===== src/rtl/axi_arb_pkg.sv =====
// Shared types and helpers for the AXI write-path round-robin arbiter.
package axi_arb_pkg;

  typedef enum logic [1:0] {
    IDLE = 2'd0,
    ADDR = 2'd1,
    DATA = 2'd2
  } wr_arb_state_t;

  function automatic int n_masters(input int m_width);
    return 32'sd1 << m_width;
  endfunction

endpackage


===== src/rtl/rr_pick.sv =====
// Combinational round-robin picker: first set request strictly after ptr, wrapping.
module rr_pick
  import axi_arb_pkg::*;
#(
  parameter int M_WIDTH = 2
) (
  input  logic [n_masters(M_WIDTH)-1:0] req,
  input  logic [M_WIDTH-1:0]            ptr,
  output logic                          any,
  output logic [M_WIDTH-1:0]            idx
);

  localparam int N = n_masters(M_WIDTH);

  logic [M_WIDTH-1:0] cand_s;
  logic               hit_s;

  // Walk ptr+1 .. ptr+N; the last candidate is ptr itself so a lone requester always wins
  always_comb begin
    any    = 1'b0;
    idx    = ptr;
    cand_s = ptr;
    hit_s  = 1'b0;
    for (int i = 1; i <= N; i++) begin
      cand_s = ptr + M_WIDTH'(i);
      hit_s  = req[cand_s] & ~any;
      any    = any | hit_s;
      idx    = hit_s ? cand_s : idx;
    end
  end

endmodule


===== src/rtl/axi_wr_rr_arbiter.sv =====
// Round-robin grant for the shared AXI AW/W path; grant held from AW through WLAST.
// Optional outstanding-write throttle enabled by defining AXI_WR_OUTST_LIMIT_EN.
module axi_wr_rr_arbiter
  import axi_arb_pkg::*;
#(
  parameter int M_WIDTH   = 2,
  parameter int MAX_OUTST = 4
) (
  input  logic                          clk,
  input  logic                          rstn,
  input  logic [n_masters(M_WIDTH)-1:0] m_awvalid,
  input  logic                          bus_awvalid,
  input  logic                          bus_awready,
  input  logic                          bus_wvalid,
  input  logic                          bus_wready,
  input  logic                          bus_wlast,
  input  logic                          bus_bvalid,
  input  logic                          bus_bready,
  output logic [M_WIDTH-1:0]            grant_sel,
  output logic                          grant_valid,
  output logic                          busy
);

  wr_arb_state_t      state_q, state_d;
  logic [M_WIDTH-1:0] rr_ptr_q, rr_ptr_d;
  logic [M_WIDTH-1:0] grant_sel_q, grant_sel_d;
  logic               wlast_seen_q, wlast_seen_d;
  logic               grant_valid_q, grant_valid_d;
  logic               busy_q, busy_d;
  logic               pick_any_s;
  logic [M_WIDTH-1:0] pick_idx_s;
  logic               may_grant_s;
  logic               aw_hs_s;
  logic               w_last_hs_s;

  assign aw_hs_s     = bus_awvalid & bus_awready;
  assign w_last_hs_s = bus_wvalid & bus_wready & bus_wlast;

  rr_pick #(.M_WIDTH(M_WIDTH)) u_pick (
    .req (m_awvalid),
    .ptr (rr_ptr_q),
    .any (pick_any_s),
    .idx (pick_idx_s)
  );

`ifdef AXI_WR_OUTST_LIMIT_EN
  logic [7:0] outst_cnt_q, outst_cnt_d;
  logic       b_hs_s;

  assign b_hs_s      = bus_bvalid & bus_bready;
  assign may_grant_s = (outst_cnt_q != 8'(MAX_OUTST));

  // Outstanding count: simultaneous AW and B cancel, decrement floors at zero
  always_comb begin
    if (aw_hs_s && !b_hs_s) begin
      outst_cnt_d = outst_cnt_q + 8'd1;
    end else if (!aw_hs_s && b_hs_s && (outst_cnt_q != 8'd0)) begin
      outst_cnt_d = outst_cnt_q - 8'd1;
    end else begin
      outst_cnt_d = outst_cnt_q;
    end
  end

  // Outstanding count register
  always_ff @(posedge clk or negedge rstn) begin
    if (!rstn) begin
      outst_cnt_q <= 8'd0;
    end else begin
      outst_cnt_q <= outst_cnt_d;
    end
  end
`else
  logic unused_b_s;

  assign may_grant_s = 1'b1;
  assign unused_b_s  = bus_bvalid ^ bus_bready ^ (MAX_OUTST == 32'sd0);
`endif

  // State and datapath registers
  always_ff @(posedge clk or negedge rstn) begin
    if (!rstn) begin
      state_q       <= IDLE;
      rr_ptr_q      <= {M_WIDTH{1'b1}};
      grant_sel_q   <= {M_WIDTH{1'b0}};
      wlast_seen_q  <= 1'b0;
      grant_valid_q <= 1'b0;
      busy_q        <= 1'b0;
    end else begin
      state_q       <= state_d;
      rr_ptr_q      <= rr_ptr_d;
      grant_sel_q   <= grant_sel_d;
      wlast_seen_q  <= wlast_seen_d;
      grant_valid_q <= grant_valid_d;
      busy_q        <= busy_d;
    end
  end

  // Next state; WLAST may handshake before, with, or after the AW handshake
  always_comb begin
    state_d      = state_q;
    rr_ptr_d     = rr_ptr_q;
    grant_sel_d  = grant_sel_q;
    wlast_seen_d = wlast_seen_q;
    case (state_q)
      IDLE: begin
        if (pick_any_s && may_grant_s) begin
          state_d     = ADDR;
          grant_sel_d = pick_idx_s;
        end else begin
          state_d = IDLE;
        end
      end
      ADDR: begin
        if (aw_hs_s && (wlast_seen_q || w_last_hs_s)) begin
          state_d      = IDLE;
          rr_ptr_d     = grant_sel_q;
          wlast_seen_d = 1'b0;
        end else if (aw_hs_s) begin
          state_d = DATA;
        end else if (w_last_hs_s) begin
          wlast_seen_d = 1'b1;
        end else begin
          state_d = ADDR;
        end
      end
      DATA: begin
        if (w_last_hs_s) begin
          state_d      = IDLE;
          rr_ptr_d     = grant_sel_q;
          wlast_seen_d = 1'b0;
        end else begin
          state_d = DATA;
        end
      end
      default: begin
        state_d      = IDLE;
        wlast_seen_d = 1'b0;
      end
    endcase
  end

  // Outputs are registered from the next state so they line up with state_q
  always_comb begin
    grant_valid_d = (state_d == ADDR) || (state_d == DATA);
    busy_d        = (state_d != IDLE);
  end

  assign grant_sel   = grant_sel_q;
  assign grant_valid = grant_valid_q;
  assign busy        = busy_q;

endmodule


===== config.mk =====
export PLATFORM = asap7
export DESIGN_NAME = axi_wr_rr_arbiter
export DESIGN_NICKNAME = d
export VERILOG_FILES = /design/src/rtl/axi_arb_pkg.sv /design/src/rtl/rr_pick.sv /design/src/rtl/axi_wr_rr_arbiter.sv
export SDC_FILE = /design/constraint.sdc
export NUM_CORES = 1
export LEC_CHECK = 0
export ABC_AREA = 1
export BUFFER_PORTS_ARGS = -buffer_cell BUFx4_ASAP7_75t_R
export CAP_MARGIN = 15
export CORE_MARGIN = 1.5
export CORE_UTILIZATION = 35
export CORNER = BC
export CTS_CLUSTER_SIZE = 16
export DETAILED_ROUTE_END_ITERATION = 16
export GPL_TIMING_DRIVEN = 0
export PLACE_DENSITY = 0.63
export SYNTH_ARGS = -nofsm -noshare
export SYNTH_HDL_FRONTEND = slang
export SYNTH_SLANG_ARGS = --single-unit

===== constraint.sdc =====
# times in ps, capacitances in fF
create_clock -name clk -period 180 [get_ports clk]
set_clock_uncertainty 10 [all_clocks]
set_input_delay 54 -clock clk [delete_from_list [all_inputs] [get_ports clk]]
set_output_delay 54 -clock clk [all_outputs]
set_load 0.5 [all_outputs]

==> summary.md <==
| Metric | Value |
|---|---|
| Status | `complete, but fails checks` |
| Violated checks | `setup timing` |
| Drt pass-1 iters | `3` |
| Maximum clock frequency | `approximately 5100 MHz` |
| Critical R2R Launch | `rr_ptr_q[0]` |
| Pwr dens | `50100 nW/µm²` |
| Layout area overhead | `29.4%` |
| Pre-CTS WS | `-26.1 ps` |
| MaxCap Viol Count | `0` |
| Crit path DAT | `198 ps` |
| Hold Crit Class | `input pin to async pin` |
| Via count | `between 800 and 900` |
| Syn Inst Count | `between 90 and 100` |
| Mapped Area | `about 11 µm²` |
| Clock sink total | `8` |
| WP buf/inv | `2` |
| Delay-heaviest family, CP | `simple AND/OR/NAND/NOR gates` |
| Port Buf Inserts | `14` |
| DR iter-0 viols | `2` |
| Seq/Total Area, Yosys | `0.268` |
| Core box area | `30.3 µm²` |
| Number of routed nets with antenna violations | `0` |
| Power Total | `about 0.73 mW` |
| Worst VDD drop | `between 15 and 20 mV` |
| Area used by multi-input combinational logic | `roughly 7.0 µm²` |
| Worst-path cell chain | `BUFx12, NAND2x1, AND3x1, AOI21x1, INVx2, NAND2x1, NAND2x2` |
| Slew Limit Fails | `0` |
| Slowest cell on the critical path | `DFFASRHQNx1` |
| Die height | `8.68 µm` |
| H-tree Lvls | `1` |
| Drt wl/cell | `roughly 1.2 µm` |
| Type of origin of the critical path | `flop` |
| Most common cell after layout, fill and taps aside | `NAND2x1` |
| Final setup fails | `4` |
| Largest net degree at the start of global routing | `11` |
| Worst setup startpoint | `rr_ptr_q[0]` |
| Worst path max stage delay | `between 50 and 60 ps` |
| Critical path capture point type | `flop` |
| WS Path Type | `flop to flop` |
| Post-CTS Resized | `0` |
| Avg Vias per Cell | `about 5` |
| Ranking of synthesized cells by area | `DFFASRHQNx1 27%, NAND2x1 16%, OAI21x1 10%` |
| Final Hold Vio Count | `0` |
| CP max FO | `10` |
| First-pass GRT wire length | `~340 µm` |
| CTS Buf Count | `3` |
| WP data required | `~180 ps` |
| Average size of a mapped cell | `between 0.1 and 0.15 µm²` |
| Synth Register Bits | `8` |
| Cell mode on critical path | `NAND2x1` |
| Reg area | `3.03 µm²` |
| Gr ovfl total | `0` |
| Leading area contributor after synthesis | `DFFASRHQNx1` |
| Tmin final | `about 200 ps` |
| Drt drc | `0` |
| Die width | `between 8 and 9 µm` |
| Hold slack | `approximately 15 ps` |
| Worst-path clk slew | `11 ps` |
| Worst reg2reg setup slack | `-14 ps` |
| CTS max path bufs | `2` |
| Die area | `between 70 and 80 µm²` |
| Row count | `20` |
| RSZ-0062 raised after global routing | `yes` |
| Post-route insts no fill | `approximately 160` |
| GPL Wtd Cong | `around 0.48` |
| Total Nets Final | `approximately 140` |
| I/O pin total | `17` |
| Relative slew slack | `0.878` |
| Most frequent cells in the layout | `20 x NAND2x1, 16 x INVx1, 14 x BUFx4` |
| Synth Flop Type | `DFFASRHQNx1` |
| Clk Latency, worst-skew pair | `27 ps` |
| Dpl hpwl | `about 170 µm` |
| Reg-to-Reg End | `grant_sel[0]` |
| Effective utilization at floorplan | `0.373` |
| CTS tree | `built` |
| Diode count | `0` |
| Async S/R FF share, synth | `1.00` |
| Worst Tran Pin Value | `39.1 ps` |
| Gr usage total | `0.0333` |
| Fill count | `190` |
| R2R depth | `7` |
| Period utilization | `1.08` |
| CTS root buffer | `BUFx2` |
| Leakage | `7.64 nW` |
| Routed Wire Length | `between 150 and 200 µm` |
| Synth cell types | `24` |
| Setup WS post-layout | `-14.4 ps` |
| Yosys warnings | `1` |
| Vias in the first global route | `slightly below 800` |
| DP Cell Count | `between 150 and 200` |
| Area share of the largest cell type after synthesis | `0.268` |
| Ratio of cells with drive above 1 in the final layout | `0.270` |
[metal layers]
metal,track usage,vias up,wire [µm]
M1,-,342,-
M2,0.0749,430,80
M3,0.0565,23,81
M4,0.0139,11,10
M5,0.0200,0,16
M6,0,0,0
M7,0,-,0
[stage by stage]
step           TNS, ps   util  instance area, µm²
6_report         -40.0  0.482                14.6
5_1_grt          -76.0  0.482                14.6
4_1_cts          -42.4  0.482                14.6
2_1_floorplan    -21.9      -                11.6
3_3_place_gp      -110  0.469                14.2
3_5_place_dp      -119  0.469                14.2
[flip-flops by register name, summed over array words and instances, names as in the netlist]
name / count
state_q: 2
grant_sel: 2
busy: 1
wlast_seen_q: 1
rr_ptr_q: 2
[where the power goes]
part / internal, mW / leakage, nW / switching (mW)
clock network: 0.0222 / 0.130 / 0.0203
registers: 0.116 / 0.920 / 0.0240
logic: 0.226 / 6.59 / 0.325
[how the worst max path moves through the flow]
stage          depth (start not counted)           end  slack, ps
2_1_floorplan                          7  grant_sel[0]        -11
3_3_place_gp                           9  grant_sel[0]        -24
3_5_place_dp                           9  grant_sel[0]        -26
4_1_cts                                7  grant_sel[0]        -15
5_1_grt                                8  grant_sel[0]        -23
6_report                               7  grant_sel[0]        -14
[kinds of logic after synthesis]
kind of cell              Yosys count  synth area share
xor gates and xnor gates            2            0.0297
DFF                                 8             0.268
AOI/OAI and AO/OA                  24             0.253
other                               1           0.00387
buffers and inverters              22             0.116
and+or+nand+nor                    39             0.329
[final cells by class]
cell class | instances | area share
tie cells | 8 | 0.0239
flip-flops and latches | 8 | 0.207
repair buffers | 16 | 0.110
well taps | 40 | 0.0798
clock buffers | 3 | 0.0150
inverters | 19 | 0.0608
multi-input cells | 65 | 0.477
plain buffers | 3 | 0.0269
[repair_timing]
action / 4_1_cts / 5_1_grt
hold buffers: 0 / 0
pin swaps: 0 / 1
setup endpoints to repair: 6 / 4
setup buffers: 2 / 0
[cells in the mapped netlist (2+ instances only)]
cell type / count
NAND2x1: 21
OR3x1: 2
NOR2x1: 6
INVx1: 16
INVx2: 2
NAND2x2: 3
DFFASRHQNx1: 8
OAI21x1: 10
AOI211x1: 2
AOI21x1: 8
AO21x1: 2
AND3x1: 4
Note: power is estimated with default switching activity, not from simulation.
